`config.mk`:
```
export PLATFORM = ihp-sg13g2
export DESIGN_NAME = wb_port_arbiter
export DESIGN_NICKNAME = d
export VERILOG_FILES = /design/src/rtl/wb_port_arbiter.sv
export SDC_FILE = /design/constraint.sdc
export NUM_CORES = 1
export LEC_CHECK = 0
export ABC_AREA = 0
export BUFFER_PORTS_ARGS = -buffer_cell sg13g2_buf_2
export CAP_MARGIN = 20
export CORE_ASPECT_RATIO = 0.5
export CORE_MARGIN = 20
export CORE_UTILIZATION = 35
export CTS_CLUSTER_DIAMETER = 100
export DETAILED_ROUTE_END_ITERATION = 8
export GPL_TIMING_DRIVEN = 1
export MAX_ROUTING_LAYER = Metal4
export PLACE_DENSITY = 0.65
export SYNTH_ARGS = -nofsm -noshare
export SYNTH_HDL_FRONTEND = slang
export SYNTH_SLANG_ARGS = --single-unit
```
`constraint.sdc`:
```
create_clock -name clk -period 1.3 [get_ports clk]
set_clock_uncertainty 0.1 [all_clocks]
set_input_delay 0 -clock clk [delete_from_list [all_inputs] [get_ports clk]]
set_output_delay 0 -clock clk [all_outputs]
set_load 0.03 [all_outputs]
```
`src/rtl/wb_port_arbiter.sv`:
```
// wb_port_arbiter
//   Shares the register-file write port between the MEM/WB stage and a
//   long-latency unit (LU, the mul/div result queue). Pipeline writes win.
//   When an LU result has been blocked for MAX_WAIT cycles, a one-cycle
//   pipeline stall is forced so that a bubble reaches MEM/WB and the LU can
//   write in that slot.
//
//   Handshake: the LU presents lu_valid with lu_rd/lu_data held stable; the
//   result is consumed in the cycle where lu_valid & lu_ready are both high.
//   lu_ready is combinational. A result addressed to x0 is acknowledged
//   immediately and never written.
//
// Ports
//   clk, rst                 clock (rising edge), async active-high reset
//   pipe_valid/rd/data       MEM/WB write request
//   lu_valid/rd/data         LU result; lu_ready acknowledges it
//   pipe_stall               registered; high exactly while in STALL
//   rf_we/rf_rd/rf_wdata     registered register-file write port
//   protocol_err             sticky; pipe write seen in the bubble slot
//   stall_events             saturating count of forced stalls
//   dbg_state, dbg_wait_cnt  FSM state and starvation counter for debug
module wb_port_arbiter #(
    parameter int DATA_W   = 32,
    parameter int ADDR_W   = 5,
    parameter int MAX_WAIT = 4
) (
    input  logic              clk,
    input  logic              rst,
    input  logic              pipe_valid,
    input  logic [ADDR_W-1:0] pipe_rd,
    input  logic [DATA_W-1:0] pipe_data,
    input  logic              lu_valid,
    input  logic [ADDR_W-1:0] lu_rd,
    input  logic [DATA_W-1:0] lu_data,
    output logic              lu_ready,
    output logic              pipe_stall,
    output logic              rf_we,
    output logic [ADDR_W-1:0] rf_rd,
    output logic [DATA_W-1:0] rf_wdata,
    output logic              protocol_err,
    output logic [15:0]       stall_events,
    output logic [1:0]        dbg_state,
    output logic [7:0]        dbg_wait_cnt
);

    typedef enum logic [1:0] {
        ST_IDLE  = 2'd0,
        ST_WAIT  = 2'd1,
        ST_STALL = 2'd2,
        ST_SLOT  = 2'd3
    } state_t;

    localparam logic [7:0] MAX_WAIT_C = 8'(MAX_WAIT);

    state_t            state_q, state_d;
    logic [7:0]        wait_cnt_q, wait_cnt_d;
    logic              err_q, err_d;
    logic              stall_q;
    logic [15:0]       events_q;
    logic              we_q;
    logic [ADDR_W-1:0] rd_q;
    logic [DATA_W-1:0] wdata_q;

    logic pipe_req;
    logic lu_nz;
    logic lu_grant;
    logic blocked;

    // A pipe write to x0 is not a request, so it never blocks the LU.
    assign pipe_req = pipe_valid & (pipe_rd != '0);
    assign lu_nz    = (lu_rd != '0);
    // The LU only writes when the pipe is not using the port; in the bubble
    // slot a (contract-violating) pipe write still wins.
    assign lu_grant = lu_valid & lu_nz & ~pipe_req;
    assign blocked  = lu_valid & lu_nz & pipe_req;
    // Gated by rst so a grant pending at reset is dropped.
    assign lu_ready = ~rst & ((lu_valid & ~lu_nz) | lu_grant);

    always_comb begin
        state_d    = state_q;
        wait_cnt_d = wait_cnt_q;
        err_d      = err_q;
        unique case (state_q)
            ST_IDLE: begin
                if (blocked) begin
                    wait_cnt_d = 8'd1;
                    if (MAX_WAIT == 1) state_d = ST_STALL;
                    else               state_d = ST_WAIT;
                end
            end
            ST_WAIT: begin
                if (lu_grant) begin
                    state_d    = ST_IDLE;
                    wait_cnt_d = 8'd0;
                end else if (blocked) begin
                    wait_cnt_d = wait_cnt_q + 8'd1;
                    if (wait_cnt_q + 8'd1 == MAX_WAIT_C) state_d = ST_STALL;
                end else begin
                    // LU withdrew its request (only possible around reset).
                    state_d    = ST_IDLE;
                    wait_cnt_d = 8'd0;
                end
            end
            ST_STALL: begin
                // The in-flight pipe write still owns the port this cycle.
                if (lu_grant) begin
                    state_d    = ST_IDLE;
                    wait_cnt_d = 8'd0;
                end else begin
                    state_d = ST_SLOT;
                end
            end
            ST_SLOT: begin
                if (pipe_req) begin
                    // Bubble did not land: pipe wins, flag it, stall again.
                    err_d   = 1'b1;
                    state_d = ST_STALL;
                end else begin
                    state_d    = ST_IDLE;
                    wait_cnt_d = 8'd0;
                end
            end
            default: begin
                state_d    = ST_IDLE;
                wait_cnt_d = 8'd0;
            end
        endcase
    end

    always_ff @(posedge clk or posedge rst) begin
        if (rst) begin
            state_q    <= ST_IDLE;
            wait_cnt_q <= 8'd0;
            err_q      <= 1'b0;
            stall_q    <= 1'b0;
            events_q   <= 16'd0;
            we_q       <= 1'b0;
            rd_q       <= '0;
            wdata_q    <= '0;
        end else begin
            state_q    <= state_d;
            wait_cnt_q <= wait_cnt_d;
            err_q      <= err_d;
            stall_q    <= (state_d == ST_STALL);
            if ((state_d == ST_STALL) && (events_q != 16'hFFFF))
                events_q <= events_q + 16'd1;
            we_q <= lu_grant | pipe_req;
            if (lu_grant) begin
                rd_q    <= lu_rd;
                wdata_q <= lu_data;
            end else if (pipe_req) begin
                rd_q    <= pipe_rd;
                wdata_q <= pipe_data;
            end
        end
    end

    assign pipe_stall   = stall_q;
    assign rf_we        = we_q;
    assign rf_rd        = rd_q;
    assign rf_wdata     = wdata_q;
    assign protocol_err = err_q;
    assign stall_events = events_q;
    assign dbg_state    = state_q;
    assign dbg_wait_cnt = wait_cnt_q;

endmodule

```
# [Word level (Yosys, flattened, before mapping)]
# Index checks and enable logic that the tools add are counted.
[word_totals] regBits=66 output_inout_bits=67 elab_cells=54
[classes] addsub=2 eq_ne=9 muxes=17 n_bitwise=11 reduce_logical=7
[ops] op="32-bit 2-to-1 mux" count=2
[ops] op="8-bit 2-to-1 mux" count=5
[ops] op="8-bit one-hot mux with 4 select lines" count=1
[ops] op="16-bit by 1-bit adder with 16-bit output, second input constant" count=1
[ops] op="16-bit inequality test, second input constant" count=1
[ops] op="2-bit 2-to-1 mux" count=6
[ops] op="5-bit 2-to-1 mux" count=2
[ops] op="5-bit nonzero test" count=2
[ops] op="8-bit by 1-bit adder with 8-bit output, second input constant" count=1
[ops] op="8-bit by 3-bit == test with 1-bit output, second input constant" count=1
[ops] op="2-bit one-hot mux with 4 select lines" count=1
[ops] op="1-bit bitwise AND" count=6
[ops] op="2-bit == test, second input constant" count=3
[ops] op="2-bit inequality test, second input constant" count=3
[ops] op="1-bit NOT" count=3
[ops] op="3-bit AND reduction" count=1
[ops] op="2-bit by 1-bit == test with 1-bit output, second input constant" count=1
[ops] op="2-bit logical NOT" count=1
[ops] op="1-bit OR" count=2
[ops] op="2-bit AND reduction" count=1
[ops] op="2-bit nonzero test" count=1
[ops] op="1-bit logical AND" count=1

# [Logic depth before layout (Yosys ltp)]
# Gate-level depths: netlist of run 1.
[depth] depth_word=8 depth_mapped=8 depth_no_buf=6

# [Worst setup path after synthesis of run 1]
# Ideal clock, no wire load.
[synth_path] path_kind="reg2reg" from="reg wait_cnt_q[4] (netlist: dbg_wait_cnt[4])" to="reg events_q[12] (netlist: stall_events[12])" setup_ps=126 arrival_ps=1289 required_ps=1074 path_slack_ps=-215 stages_incl_launch_ff=7 path_buffers=0 path_cell_list="dfrbpq_1 -> or4_1 -> nor4_2 -> a21oi_2 -> nor4_2 -> nand4_1 -> xnor2_1"
[synth_between] elab_chain_len=8
[synth_rtl] element="from (decl)" line_no="56" rtl="logic [7:0] wait_cnt_q, wait_cnt_d;"
[synth_rtl] element="from (signal assigned)" line_no="142" rtl="wait_cnt_q <= wait_cnt_d;"
[synth_rtl] element="8-bit by 1-bit adder with 8-bit output" line_no="97" rtl="if (wait_cnt_q + 8'd1 == MAX_WAIT_C) state_d = ST_STALL;"
[synth_rtl] element="8-bit by 3-bit == test with 1-bit output" line_no="97"
[synth_rtl] element="2-bit 2-to-1 mux" line_no="97"
[synth_rtl] element="2-bit 2-to-1 mux" line_no="95" rtl="end else if (blocked) begin"
[synth_rtl] element="2-bit 2-to-1 mux" line_no="92" rtl="if (lu_grant) begin"
[synth_rtl] element="2-bit one-hot mux with 4 select lines" line_no="83" rtl="unique case (state_q)"
[synth_rtl] element="2-bit == test" line_no="145" rtl="if ((state_d == ST_STALL) && (events_q != 16'hFFFF))"
[synth_rtl] element="1-bit logical AND" line_no="145"
[synth_rtl] element="to (signal assigned)" line_no="146" rtl="events_q <= events_q + 16'd1;"
[synth_rtl] element="to (decl)" line_no="59" rtl="logic [15:0] events_q;"
# Every way passes these cells.
# A chain may end at the register's enable or synchronous reset.

# [Worst setup path after layout of run 1]
[layout_path] from="reg wait_cnt_q[3] (netlist: dbg_wait_cnt[3])" to="reg events_q[9] (netlist: stall_events[9])"
# Same word-level chain as after synthesis.

==> qor_table.md, run 1 <==
| Step | Quantity | Value |
|---|---|---|
| worst hold path | Worst Hold End | dbg_state[0]$_DFF_PP0_ |
| sta | Transition at the pin with the smallest max-transition slack | 0.3749 ns |
| synth | Synth Instances | 289 |
| power and ir drop | Largest vdd supply drop | 13.27 mV |
| setup path | Worst path slowest cell | sg13g2_or4_1 |
| run status | Violated checks | max-fanout violations, negative setup slack |
| floorplan | Die span in y | 132.2 um |
| synth | Yosys synthesis warning count | 1 |
| grt | Global-route congestion overflow total | 0 |
| grt | Metal3 Use GR | 9.769% |
| clock network | Clock latency on the worst-skew pair | 0.29 ns |
| route | Number of DRC violations after detailed-routing iteration 0 | 161 |
| power and ir drop | Pwr dens | 653.3 nW/um^2 |
| placed design | Number of input and output port buffers inserted | 144 |
| grt | Fraction of Metal4 tracks used by global routing | 0% |
| sta | Final hold violation count | 0 |
| finish | Most frequent cells in the layout | 157 x sg13g2_buf_2, 79 x sg13g2_dlygate4sd3_1, 67 x sg13g2_mux2_1 |
| setup path | Worst Setup Start Kind | register |
| floorplan | Placeable core region | 15980 um^2 |
| sta | Slew Limit Fails | 0 |
| grt | Largest net degree at the start of global routing | 17 |
| setup path | Delay of the slowest critical-path stage | 0.21 ns |
| placed design | Final HPWL from detailed placement | 12040 um |
| route | First-pass detailed-route iteration total | 4 |
| power and ir drop | Post-route total power | 6.523 mW |
| clock network | Clock Pin Slew Worst Setup and Hold Paths | 0.03 ns |
| worst hold path | WHS Path Cells | 5 |
| placed design | Area after DPL | 7757 um^2 |
| clock network | TritonCTS buffer count | 17 |
| floorplan | Number of tap cells added at floorplan | 0 |
| finish | Design Area, Final | 9985 um^2 |
| synth | Register bit total from synthesis | 66 |
| worst hold path | Class of the most critical hold timing path | in -> reg |
| floorplan | Top-level port count | 145 |
| finish | Ratio of cells with drive above 1 in the final layout | 32.62% |
| sta | Setup repair after global routing missed its margin | yes |
| power and ir drop | Total leakage power | 476.3 nW |
| floorplan | X dimension of the die | 224.4 um |
| route | Total Wirelength | 17280 um |
| flow run | Max-cap violation count | 0 |
| clock network | Clock sinks | 66 |
| grt | First-pass GRT wire length | 25600 um |
| grt | Initial antenna violation count | 0 |
| grt | Metal2 capacity usage during global routing | 22.47% |
| sta | Worst max-slew margin expressed relative to the limit | 85.05% |
| setup path | Worst path required time | 1.37 ns |
| clock network | Max Root-Sink Buffers | 2 |
| sta | Final Cycle Share | 104.9% |
| floorplan | Effective utilization at floorplan | 37.21% |
| setup path | Cells along the critical path | or4_1, nor4_2, a21oi_2, nor4_2, buf_1, buf_1, xor2_1 |
| clock network | Depth of the CTS H-tree | 4 |
| finish | Filler instances | 761 |
| route | Detailed-route via count | 3357 |
| clock network | Root buffer cell | sg13g2_buf_8 |
| power and ir drop | Switching part of the total power | 19.20% |
| clock network | Clock tree from TritonCTS | done |
| finish | Most common cell after layout, fill and taps aside | sg13g2_buf_2 |
| power and ir drop | Internal portion of total power | 5.270 mW |
| sta | Min Tclk post-route | 1.363 ns |
| sta | Maximum clock rate | 0.7336 GHz |
| sta | Worst-case setup margin in the final layout | -0.06313 ns |
| setup path | Crit path kind | reg -> reg |
| grt | GR peak layer | Metal2 |
| sta | Pins over their fanout limit | 1 |
| route | Vias per cell | 5.503 |
| setup path | Crit-path max FO | 4 |
| setup path | Setup slack of the worst register-to-register path | -0.06 ns |
| power and ir drop | Comb power frac | 14.0% |
| floorplan | Placement row count | 23 |
| power and ir drop | Switching pwr | 1.252 mW |
| run status | Result of the run | complete, but fails checks |
| finish | Post-synthesis to final-layout area growth | 67.88% |
| finish | Antenna diode count | 0 |
| synth | Syn avg cell area | 20.58 um^2 |
| synth | Share of the yosys chip area belonging to registers | 54.37% |
| worst hold path | Start point of the worst min-delay path | lu_valid |
| finish | NumNets Final | 675 |
| synth | Post-synthesis instance area | 5948 um^2 |
| synth | Number of nets produced by synthesis | 367 |
| sta | # setup viols final | 12 |
| grt | GRT Util Overall | 10.65% |
| synth | Number of different library cells in the post-synthesis netlist | 27 |
| power and ir drop | Share of power burned in the clock network | 40.5% |
| route | Routed wire length per instance | 28.32 um |
| placed design | Final weighted congestion of routability-driven global placement | 0.6962 |
| setup path | Reg2Reg Depth | 7 |
| setup path | Capture instance of the worst register-to-register path | stall_events[9]$_DFFE_PP0P_ |
| route | Antenna Nets Post-Route | 0 |
| route | Remaining DRCs | 0 |
| setup path | Worst Path Arrival | 1.43 ns |
| setup path | Origin of the critical flop-to-flop path | dbg_wait_cnt[3]$_DFFE_PP0P_ |
| power and ir drop | Sequential cell fraction of total power | 45.5% |
| grt | Vias in the first global route | 3469 |
| setup path | Type of destination of the critical path | register |
| floorplan | Die area | 29650 um^2 |
## metrics by stage
| stage | TNS [ns] | hold WS (ns) | utilization [%] | instances | setup slack (ns) |
|---|---|---|---|---|---|
| after floorplan | -0.5733 | -0.004433 | - | 289 | -0.1364 |
| after global placement | -0.08879 | 0.07097 | 48.48 | 494 | -0.03736 |
| after detailed placement | -1.784 | 0.07145 | 48.53 | 495 | -0.1790 |
| after CTS | -0.5739 | 0.01483 | 61.90 | 606 | -0.06383 |
| after global routing | -1.361 | 0.08520 | 62.47 | 610 | -0.1341 |
| final | -0.5002 | 0.03059 | 62.47 | 610 | -0.06313 |
## per-layer routing
metal | up-vias | routed length [um] | part of all wire (%)
Metal1 | 1730 | - | -
Metal3 | 62 | 5906 | 34
Metal5 | - | 0 | 0
Metal4 | 0 | 359 | 2.1
Metal2 | 1565 | 11010 | 64
## state kept, by name, indices dropped and copies added, names as in the netlist
register / flops
dbg_state: 2
dbg_wait_cnt: 8
pipe_stall: 1
protocol_err: 1
rf_rd: 5
rf_wdata: 32
rf_we: 1
stall_events: 16
## power by group through the flow
stage                     Combinational (mW)  Clock (mW)  Sequential, mW
final                                  0.916        2.64            2.97
after global routing                   0.972        2.76            2.98
after CTS                              0.900        2.67            2.97
after detailed placement               0.749           0            2.99
after global placement                 0.739           0            2.99
after floorplan                        0.266           0            3.15
## cells in the mapped netlist
master | count | area share [%]
sg13g2_nand2b_1 | 2 | 0.31
sg13g2_nor4_2 | 2 | 0.73
sg13g2_buf_1 | 11 | 1.3
sg13g2_or4_1 | 1 | 0.24
sg13g2_or2_1 | 1 | 0.15
sg13g2_nor4_1 | 7 | 1.3
sg13g2_nand3_1 | 10 | 1.5
sg13g2_buf_2 | 1 | 0.15
sg13g2_nand2_1 | 23 | 2.8
sg13g2_a21oi_2 | 1 | 0.24
sg13g2_and2_1 | 4 | 0.61
sg13g2_a21o_1 | 6 | 1.3
sg13g2_dfrbpq_1 | 66 | 54
sg13g2_mux2_1 | 67 | 20
sg13g2_nor2_1 | 6 | 0.73
sg13g2_xor2_1 | 2 | 0.49
sg13g2_xnor2_1 | 12 | 2.9
sg13g2_nand4_1 | 7 | 1.3
sg13g2_a22oi_1 | 8 | 1.5
sg13g2_and4_1 | 2 | 0.49
sg13g2_a21oi_1 | 13 | 2.0
sg13g2_nor3_1 | 5 | 0.76
sg13g2_inv_1 | 11 | 1.0
sg13g2_o21ai_1 | 17 | 2.6
sg13g2_nand2_2 | 1 | 0.18
sg13g2_nor2_2 | 1 | 0.18
sg13g2_and3_1 | 2 | 0.43
## worst max-delay path by stage
stage,startpoint,end,slack [ns],depth (start not counted)
6_report,dbg_wait_cnt[3]$_DFFE_PP0P_,stall_events[9]$_DFFE_PP0P_,-0.06,7
5_1_grt,stall_events[5]$_DFFE_PP0P_,stall_events[9]$_DFFE_PP0P_,-0.13,7
4_1_cts,dbg_wait_cnt[3]$_DFFE_PP0P_,stall_events[9]$_DFFE_PP0P_,-0.06,7
3_5_place_dp,pipe_rd[4],rf_wdata[12]$_DFFE_PP0P_,-0.18,7
3_3_place_gp,dbg_wait_cnt[3]$_DFFE_PP0P_,stall_events[9]$_DFFE_PP0P_,-0.04,7
2_1_floorplan,stall_events[3]$_DFFE_PP0P_,stall_events[12]$_DFFE_PP0P_,-0.14,6
## logic make-up after synthesis
logic type,Yosys count,synth area share (%)
mux,67,20.44
xor+xnor,14,3.417
flops,66,54.37
compound gates,45,7.561
buf+inv,23,2.502
simple gates,74,11.72
## repair_timing
action                     4_1_cts  5_1_grt
pin swaps                        3       10
hold buffers                    79        0
setup endpoints to repair       11       32
gates resized for setup          2       11
hold endpoints to repair        41        0
setup buffers                    0        4
cloned                           0        0
## critical path, delay by kind of cell (launching register included)
family / cells / cell delay [ns]
buffers and inverters: 2 / 0.20
flip-flops: 1 / 0.18
AND/OR/NAND/NOR: 3 / 0.54
AO/OA/AOI/OAI: 1 / 0.14
XOR/XNOR: 1 / 0.09
## area by class of cell
type	count	area (um^2)	share of cell area [%]
sequential	66	3248	32.53
timing repair buffer	301	3226	32.31
multi-input combinational	200	2616	26.20
clock buffer	18	756.6	7.578
clock inverter	14	76.20	0.7632
inverter	11	61.69	0.6178
(Power assumes the default switching activity.)
==> run 2: changes to the inputs <==
--- a/config.mk
+++ b/config.mk
@@ -5,15 +5,15 @@
 export SDC_FILE = /design/constraint.sdc
 export NUM_CORES = 1
 export LEC_CHECK = 0
-export ABC_AREA = 0
+export ABC_AREA = 1
 export BUFFER_PORTS_ARGS = -buffer_cell sg13g2_buf_2
-export CAP_MARGIN = 20
 export CORE_ASPECT_RATIO = 0.5
 export CORE_MARGIN = 20
 export CORE_UTILIZATION = 35
 export CTS_CLUSTER_DIAMETER = 100
 export DETAILED_ROUTE_END_ITERATION = 8
 export GPL_TIMING_DRIVEN = 1
+export HOLD_SLACK_MARGIN = 0.1
 export MAX_ROUTING_LAYER = Metal4
 export PLACE_DENSITY = 0.65
 export SYNTH_ARGS = -nofsm -noshare
==> run 2 against run 1 <==
  * Utilization is 1.7 points higher
  * Highest routed layer unchanged
  * Global-route usage rose by 0.64 points
  * The run still ends with max-fanout violations, negative setup slack unresolved
  * Sequential share of layout area down 0.27 points
  * Worst setup slack worse by 0.25 ns
==> qor_table.md, run 2 <==
| Step | Quantity | Value | Change |
|---|---|---|---|
| sta | Final Cycle Share | 123.9% | +19 points |
| power and ir drop | Largest vdd supply drop | 20.06 mV | +51% |
| sta | Pins over their fanout limit | 1 | unchanged |
| route | Antenna Nets Post-Route | 0 | unchanged |
| finish | Filler instances | 752 | -1.2% |
| worst hold path | Class of the most critical hold timing path | in -> reg |  |
| synth | Most common cell in the netlist | sg13g2_dfrbpq_1 |  |
| synth | Register bit total from synthesis | 66 | unchanged |
| setup path | Worst Setup Start Kind | register |  |
| sta | Transition at the pin with the smallest max-transition slack | 0.2426 ns | -0.1323 ns |
| placed design | Final HPWL from detailed placement | 12310 um | +2.2% |
| sta | Final hold violation count | 0 | unchanged |
| finish | Antenna diode count | 0 | unchanged |
| clock network | Clock latency on the worst-skew pair | 0.29 ns | about the same |
| synth | Top-area cell type share of the netlist area | 56.67% | +2.3 points |
| setup path | Crit-path max FO | 4 | unchanged |
| synth | Synth Instances | 358 | +24% |
| setup path | Type of destination of the critical path | register |  |
| clock network | Depth of the CTS H-tree | 4 | unchanged |
| sta | Worst max-slew margin expressed relative to the limit | 90.32% | +5.3 points |
| synth | Yosys synthesis warning count | 1 | unchanged |
| clock network | Clock sinks | 66 | unchanged |
| finish | Post-synthesis to final-layout area growth | 75.93% |  |
| route | Total Wirelength | 17770 um | +2.9% |
| finish | Flip-flop count of the largest register after layout | 32 | unchanged |
| run status | Violated checks | max-fanout violations, negative setup slack |  |
| placed design | Area after DPL | 7642 um^2 | -1.5% |
| floorplan | Effective utilization at floorplan | 36.46% | -0.75 points |
| synth | Number of different library cells in the post-synthesis netlist | 24 | -11% |
| finish | NumNets Final | 773 | +15% |
| clock network | Clock Pin Slew Worst Setup and Hold Paths | 0.03 ns | about the same |
| floorplan | Top-level port count | 145 | unchanged |
| power and ir drop | Internal portion of total power | 5.417 mW | +2.8% |
| flow run | Max-cap violation count | 0 | unchanged |
| finish | Non-filler cells, final | 707 | +16% |
| synth | Number of nets produced by synthesis | 436 | +19% |
| setup path | Delay of the slowest critical-path stage | 0.18 ns | -0.03 ns |
| synth | Post-synthesis instance area | 5706 um^2 | -4.1% |
| floorplan | X dimension of the die | 220.6 um | -1.7% |
| power and ir drop | Switching pwr | 1.507 mW | +20% |
| setup path | Worst Path Arrival | 1.69 ns | +0.26 ns |
| power and ir drop | Switching part of the total power | 21.76% | +2.6 points |
| floorplan | Placeable core region | 15650 um^2 | -2.1% |
| sta | Setup TNS | -4.969 ns | -4.469 ns |
| sta | # setup viols final | 18 | +6 |
| grt | First-pass GRT wire length | 26420 um | +3.2% |
| route | Remaining DRCs | 0 | unchanged |
| power and ir drop | Total leakage power | 451.0 nW | -5.3% |
| finish | Final core occ | 64.15% | +1.7 points |
| floorplan | Number of tap cells added at floorplan | 0 | unchanged |
| setup path | Cells along the critical path | nand2_2, nor3_2, nand3_1, nor2_1, xnor2_1, buf_1, nand3_1, nand2_1, nand2_2, inv_4, buf_1, buf_2, nand3_1, nand2_2 |  |
| synth | List of most frequent post-synthesis cells | 66 x sg13g2_dfrbpq_1, 60 x sg13g2_nand2_1, 58 x sg13g2_inv_1 |  |
| run status | Result of the run | complete, but fails checks |  |
| finish | Most frequent cells in the layout | 163 x sg13g2_buf_2, 82 x sg13g2_buf_1, 80 x sg13g2_dlygate4sd3_1 |  |
| power and ir drop | Share of power burned in the clock network | 38.2% | -2.3 points |
| sta | Maximum clock rate | 0.6208 GHz | -15% |
| floorplan | Die area | 28740 um^2 | -3.1% |
| grt | Initial antenna violation count | 0 | unchanged |
| sta | Worst-case setup margin in the final layout | -0.3108 ns | -0.2477 ns |
| setup path | Cell class contributing the biggest share of worst-path delay | simple AND/OR/NAND/NOR gates |  |
| route | Routed wire length per instance | 25.14 um | -11% |
| floorplan | Die span in y | 130.3 um | -1.4% |
| synth | Synth area leaders | sg13g2_dfrbpq_1 57%, sg13g2_nand2_1 7.6%, sg13g2_o21ai_1 6.4% |  |
| power and ir drop | Pwr dens | 689.7 nW/um^2 | +5.6% |
| synth | Post-synth top area cell | sg13g2_dfrbpq_1 |  |
| sta | Min Tclk post-route | 1.611 ns | +0.2477 ns |
| synth | Prevailing post-synth register cell | sg13g2_dfrbpq_1 |  |
| clock network | Root buffer cell | sg13g2_buf_8 |  |
| finish | Design Area, Final | 10040 um^2 | +0.55% |
| finish | Most common cell after layout, fill and taps aside | sg13g2_buf_2 |  |
| route | Detailed-route via count | 3760 | +12% |
| grt | Vias in the first global route | 3706 | +6.8% |
| route | First-pass detailed-route iteration total | 4 | unchanged |
| placed design | DP Cell Count | 582 | +18% |
| setup path | Buffers plus inverters on the worst setup path | 4 | +2 |
| finish | Area used by sequential logic in the layout | 3239 um^2 | -0.28% |
| grt | Global-route congestion overflow total | 0 | unchanged |
| synth | Syn avg cell area | 15.94 um^2 | -23% |
| finish | Ratio of cells with drive above 1 in the final layout | 32.39% | -0.23 points |
| sta | Setup repair after global routing missed its margin | yes |  |
| power and ir drop | Sequential cell fraction of total power | 44.4% | -1.1 points |
| sta | Slew Limit Fails | 0 | unchanged |
| power and ir drop | Comb power frac | 17.4% | +3.4 points |
| placed design | Number of input and output port buffers inserted | 144 | unchanged |
| finish | Area taken by multi-input logic gates | 2114 um^2 | -19% |
| clock network | Clock tree from TritonCTS | done |  |
| setup path | Crit path kind | reg -> reg |  |
| grt | Largest net degree at the start of global routing | 17 | unchanged |
| grt | GRT Util Overall | 11.29% | +0.64 points |
| route | Number of DRC violations after detailed-routing iteration 0 | 235 | +46% |
| clock network | Max Root-Sink Buffers | 2 | unchanged |
| synth | Share of the yosys chip area belonging to registers | 56.67% | +2.3 points |
| setup path | Worst path slowest cell | sg13g2_dfrbpq_2 |  |
| placed design | Final weighted congestion of routability-driven global placement | 0.5906 | -15% |
| floorplan | Placement row count | 23 | unchanged |
| route | Vias per cell | 5.318 | -3.4% |
| clock network | TritonCTS buffer count | 17 | unchanged |
| setup path | Worst path required time | 1.38 ns | about the same |
run 2: routing by layer:
metal	up-vias	routed length (um)	GRT usage (%)
Metal2	1666	10600	23.66
Metal1	1931	-	-
Metal5	-	0	-
Metal3	163	5864	9.924
Metal4	0	1307	0.6724
run 2: kinds of logic after synthesis:
logic type / share of synthesized area, %
xor gates and xnor gates: 2.799
and+or+nand+nor: 18.64
DFF: 56.67
buffers and inverters: 8.014
AOI/OAI and AO/OA: 13.88
run 2: metrics by stage:
step                worst slack [ns]  hold WS, ns  total power, mW
finish                       -0.3108       0.1269            6.924
global route                 -0.4407       0.1475            7.149
CTS                          -0.2652       0.1151            6.903
detailed placement           -0.2688      0.07923            4.062
global placement             -0.1881      0.07712            4.049
floorplan                    -0.4676      0.01107            3.606
run 2: cell type report:
type	instances	share of cell area [%]
Clock inverter	14	0.7591
Multi-Input combinational cell	219	21.06
Inverter	59	3.325
Clock buffer	17	7.464
Sequential cell	66	32.26
Timing Repair Buffer	332	35.13
run 2: path summary, 6_finish.rpt:
check,startpoint,end,slack (ns),depth (start not counted)
max in group asynchronous,rst,rf_wdata[24]$_DFFE_PP0P_,0.41,5
worst min register to register,rf_wdata[25]$_DFFE_PP0P_,rf_wdata[25]$_DFFE_PP0P_,0.19,2
worst max register to register,dbg_wait_cnt[0]$_DFFE_PP0P_,stall_events[13]$_DFFE_PP0P_,-0.31,14
min in group asynchronous,rst,dbg_wait_cnt[6]$_DFFE_PP0P_,0.25,3
worst max-delay path,dbg_wait_cnt[0]$_DFFE_PP0P_,stall_events[13]$_DFFE_PP0P_,-0.31,14
worst min-delay path,pipe_rd[2],dbg_state[1]$_DFF_PP0_,0.13,7
run 2: worst register-to-register path, stage by stage, from the launching register on:
cell and delay [ns]:
sg13g2_dfrbpq_2 0.18, sg13g2_nand2_2 0.06, sg13g2_nor3_2 0.09, sg13g2_nand3_1 0.15
sg13g2_nor2_1 0.10, sg13g2_xnor2_1 0.12, sg13g2_buf_1 0.10, sg13g2_nand3_1 0.08
sg13g2_nand2_1 0.07, sg13g2_nand2_2 0.10, sg13g2_inv_4 0.05, sg13g2_buf_1 0.08
sg13g2_buf_2 0.08, sg13g2_nand3_1 0.09, sg13g2_nand2_2 0.04
run 2: what timing repair did:
action                                 in CTS  in global routing
pin swaps                                  18                  9
endpoints found under the hold margin      52                  8
gates resized for setup                    14                 27
hold buffers                               80                  1
setup buffers                              13                  3
setup endpoints to repair                  17                 63
run 2: power groups by stage:
stage                     Sequential, mW  Clock [mW]  Combinational [mW]
final                               3.07        2.64                1.21
after global routing                3.09        2.76                1.30
after global placement              3.08           0               0.968
after detailed placement            3.08           0               0.977
after CTS                           3.07        2.66                1.17
after floorplan                     3.30           0               0.302
==> run 3: changes to the inputs <==
--- a/config.mk
+++ b/config.mk
@@ -16,6 +16,7 @@
 export HOLD_SLACK_MARGIN = 0.1
 export MAX_ROUTING_LAYER = Metal4
 export PLACE_DENSITY = 0.65
+export SETUP_SLACK_MARGIN = 0.5
 export SYNTH_ARGS = -nofsm -noshare
 export SYNTH_HDL_FRONTEND = slang
 export SYNTH_SLANG_ARGS = --single-unit
==> run 3 against run 2 <==
  * The run ends with negative hold slack, max-fanout violations, negative setup slack unresolved
  * Critical path depth shrank 1
  * Sequential power barely moved
  * Fmax shrank 4.2%
  * Worst setup slack lost 0.070 ns
  * Register-to-register slack got worse by 0.07 ns
  * Utilization is 7.7 points higher
  * Combinational power grew 24%
  * Global-route usage increased by 0.44 points
  * Hold slack lost 0.16 ns
  * Total power grew 5.0%
  * Sequential cell count did not move
  * Critical endpoint is now stall_events[5]$_DFFE_PP0P_
==> qor_table.md, run 3 (same netlist as run 2, synthesis figures left out) <==
| Step | Quantity | Value | Change |
|---|---|---|---|
| route | Routed wire length per instance | 27.74 um | +10% |
| route | Detailed-route via count | 4031 | +7.2% |
| power and ir drop | Sequential cell fraction of total power | 42.7% | -1.7 points |
| placed design | Final HPWL from detailed placement | 12020 um | -2.3% |
| setup path | Delay of the slowest critical-path stage | 0.20 ns | +0.02 ns |
| route | Total Wirelength | 20170 um | +13% |
| floorplan | Die area | 28740 um^2 | unchanged |
| finish | Filler instances | 612 | -19% |
| finish | NumNets Final | 793 | +2.6% |
| setup path | Worst Setup Start Kind | register |  |
| finish | Area taken by multi-input logic gates | 2226 um^2 | +5.3% |
| sta | Pins over their fanout limit | 1 | unchanged |
| finish | Most common cell after layout, fill and taps aside | sg13g2_buf_2 |  |
| clock network | Max Root-Sink Buffers | 2 | unchanged |
| finish | Ratio of cells with drive above 1 in the final layout | 42.37% | +10 points |
| sta | Setup TNS | -7.251 ns | -2.282 ns |
| route | Remaining DRCs | 0 | unchanged |
| sta | Final hold violation count | 1 | +1 |
| route | Vias per cell | 5.545 | +4.3% |
| floorplan | Placeable core region | 15650 um^2 | unchanged |
| sta | Transition at the pin with the smallest max-transition slack | 0.2417 ns | -0.0008945 ns |
| sta | Min Tclk post-route | 1.681 ns | +0.07002 ns |
| setup path | Cells along the critical path | nand2_2, nor3_2, buf_1, nand3_1, xnor2_1, nor2_2, nand2_2, a21oi_2, nand2_2, nor2_1, nand2_1, nand2_1, nand2_1 |  |
| placed design | Final weighted congestion of routability-driven global placement | 0.6247 | +5.8% |
| setup path | Type of destination of the critical path | register |  |
| setup path | Origin of the critical flop-to-flop path | dbg_wait_cnt[0]$_DFFE_PP0P_ |  |
| clock network | Root buffer cell | sg13g2_buf_8 |  |
| power and ir drop | Comb power frac | 20.7% | +3.3 points |
| floorplan | Top-level port count | 145 | unchanged |
| clock network | TritonCTS buffer count | 17 | unchanged |
| power and ir drop | Largest vdd supply drop | 30.88 mV | +54% |
| worst hold path | Worst Hold End | dbg_state[1]$_DFF_PP0_ |  |
| clock network | Clock sinks | 66 | unchanged |
| setup path | Crit-path max FO | 4 | unchanged |
| power and ir drop | Switching pwr | 1.626 mW | +7.9% |
| grt | First-pass GRT wire length | 27320 um | +3.4% |
| sta | Slew Limit Fails | 0 | unchanged |
| finish | Most frequent cells in the layout | 149 x sg13g2_buf_2, 77 x sg13g2_dlygate4sd3_1, 66 x sg13g2_buf_1 |  |
| finish | Flip-flop count of the largest register after layout | 32 | unchanged |
| sta | Worst max-slew margin expressed relative to the limit | 90.36% | about the same |
| setup path | Reg2Reg Depth | 13 | -1 |
| worst hold path | Start point of the worst min-delay path | lu_valid |  |
| sta | Worst-case setup margin in the final layout | -0.3808 ns | -0.07002 ns |
| floorplan | Die span in y | 130.3 um | unchanged |
| run status | Result of the run | complete, but fails checks |  |
| clock network | Clock Pin Slew Worst Setup and Hold Paths | 0.03 ns | about the same |
| route | Antenna Nets Post-Route | 0 | unchanged |
| flow run | Max-cap violation count | 0 | unchanged |
| setup path | Worst path required time | 1.38 ns | about the same |
| grt | Global-route congestion overflow total | 0 | unchanged |
| clock network | Depth of the CTS H-tree | 4 | unchanged |
| setup path | Setup slack of the worst register-to-register path | -0.38 ns | -0.07 ns |
| floorplan | Effective utilization at floorplan | 36.46% | unchanged |
| power and ir drop | Share of power burned in the clock network | 36.7% | -1.5 points |
| setup path | Crit path kind | reg -> reg |  |
| power and ir drop | Internal portion of total power | 5.646 mW | +4.2% |
| setup path | Worst path slowest cell | sg13g2_dfrbpq_2 |  |
| clock network | Clock latency on the worst-skew pair | 0.30 ns | about the same |
| setup path | Worst Path Arrival | 1.76 ns | +0.07 ns |
| sta | Maximum clock rate | 0.5949 GHz | -4.2% |
| floorplan | Placement row count | 23 | unchanged |
| run status | Violated checks | negative hold slack, max-fanout violations, negative setup slack |  |
| finish | Area used by sequential logic in the layout | 3255 um^2 | +0.50% |
| power and ir drop | Pwr dens | 646.7 nW/um^2 | -6.2% |
| finish | Post-synthesis to final-layout area growth | 97.08% |  |
| setup path | Buffers plus inverters on the worst setup path | 1 | -3 |
| sta | Hold_ws | -0.03443 ns | -0.1613 ns |
| worst hold path | WHS Path Cells | 5 | -2 |
| power and ir drop | Switching part of the total power | 22.36% | +0.60 points |
| placed design | Number of input and output port buffers inserted | 144 | unchanged |
| grt | Vias in the first global route | 3792 | +2.3% |
| finish | Antenna diode count | 0 | unchanged |
| sta | Final Cycle Share | 129.3% | +5.4 points |
| setup path | Capture instance of the worst register-to-register path | stall_events[5]$_DFFE_PP0P_ |  |
| grt | Largest net degree at the start of global routing | 17 | unchanged |
| route | Number of DRC violations after detailed-routing iteration 0 | 247 | +5.1% |
| power and ir drop | Total leakage power | 422.1 nW | -6.4% |
| floorplan | Number of tap cells added at floorplan | 0 | unchanged |
| sta | Setup repair after global routing missed its margin | yes |  |
| grt | Initial antenna violation count | 0 | unchanged |
| grt | GRT Util Overall | 11.73% | +0.44 points |
| route | First-pass detailed-route iteration total | 4 | unchanged |
| clock network | Clock tree from TritonCTS | done |  |
| floorplan | X dimension of the die | 220.6 um | unchanged |
| sta | # setup viols final | 26 | +8 |
| setup path | Cell class contributing the biggest share of worst-path delay | simple AND/OR/NAND/NOR gates |  |
| worst hold path | Class of the most critical hold timing path | in -> reg |  |
==> run 3: cell type report <==
class                           instances  share of cell area (%)
Multi-Input combinational cell        219                   19.80
Clock inverter                         14                  0.6776
Inverter                               59                   3.162
Sequential cell                        66                   28.94
Clock buffer                           17                   6.663
Timing Repair Buffer                  352                   40.75
==> run 3: metal layers <==
metal,up-vias,wire length (um),track usage (%)
Metal4,0,1278,0.4432
Metal1,1971,-,-
Metal5,-,0,-
Metal3,173,6978,10.52
Metal2,1887,11910,24.56
==> run 3: power by group through the flow <==
| stage | Sequential, mW | Clock (mW) | Combinational, mW |
|---|---|---|---|
| after floorplan | 3.32 | 0 | 0.336 |
| after global placement | 3.09 | 0 | 0.976 |
| after detailed placement | 3.10 | 0 | 0.984 |
| after CTS | 3.09 | 2.67 | 1.27 |
| after global routing | 3.12 | 2.78 | 1.59 |
| final | 3.10 | 2.67 | 1.50 |
==> run 3: through the flow <==
stage	cells	total power [mW]	worst slack [ns]	instance area (um^2)	utilization (%)
2_1_floorplan	358	3.651	-0.4676	5955	-
3_3_place_gp	574	4.069	-0.2141	7737	49.44
3_5_place_dp	574	4.086	-0.2740	7737	49.44
4_1_cts	707	7.030	-0.2791	10260	65.59
5_1_grt	727	7.483	-0.4866	11250	71.86
6_report	727	7.273	-0.3808	11250	71.86
==> run 3: how the worst max path moves through the flow <==
stage,from,to,slack (ns),cells past startpoint
3_5_place_dp,stall_events[1]$_DFFE_PP0P_,stall_events[10]$_DFFE_PP0P_,-0.27,12
2_1_floorplan,stall_events[0]$_DFFE_PP0P_,stall_events[9]$_DFFE_PP0P_,-0.47,12
3_3_place_gp,stall_events[1]$_DFFE_PP0P_,stall_events[8]$_DFFE_PP0P_,-0.21,12
4_1_cts,stall_events[1]$_DFFE_PP0P_,stall_events[2]$_DFFE_PP0P_,-0.28,12
6_report,dbg_wait_cnt[0]$_DFFE_PP0P_,stall_events[5]$_DFFE_PP0P_,-0.38,13
5_1_grt,dbg_wait_cnt[0]$_DFFE_PP0P_,stall_events[3]$_DFFE_PP0P_,-0.49,14
==> run 3: timing repair <==
item	in CTS	in global routing
endpoints found under the hold margin	74	29
setup buffers	25	16
resized for setup	57	124
hold buffers	77	4
pin swaps	13	25
endpoints found under the setup margin	74	109
cloned	0	0
==> run 3: worst register-to-register path, stage delays in order, from the launching register on <==
cell,delay (ns)
sg13g2_dfrbpq_2,0.20
sg13g2_nand2_2,0.07
sg13g2_nor3_2,0.11
sg13g2_buf_1,0.09
sg13g2_nand3_1,0.14
sg13g2_xnor2_1,0.17
sg13g2_nor2_2,0.10
sg13g2_nand2_2,0.07
sg13g2_a21oi_2,0.09
sg13g2_nand2_2,0.12
sg13g2_nor2_1,0.13
sg13g2_nand2_1,0.08
sg13g2_nand2_1,0.05
sg13g2_nand2_1,0.06
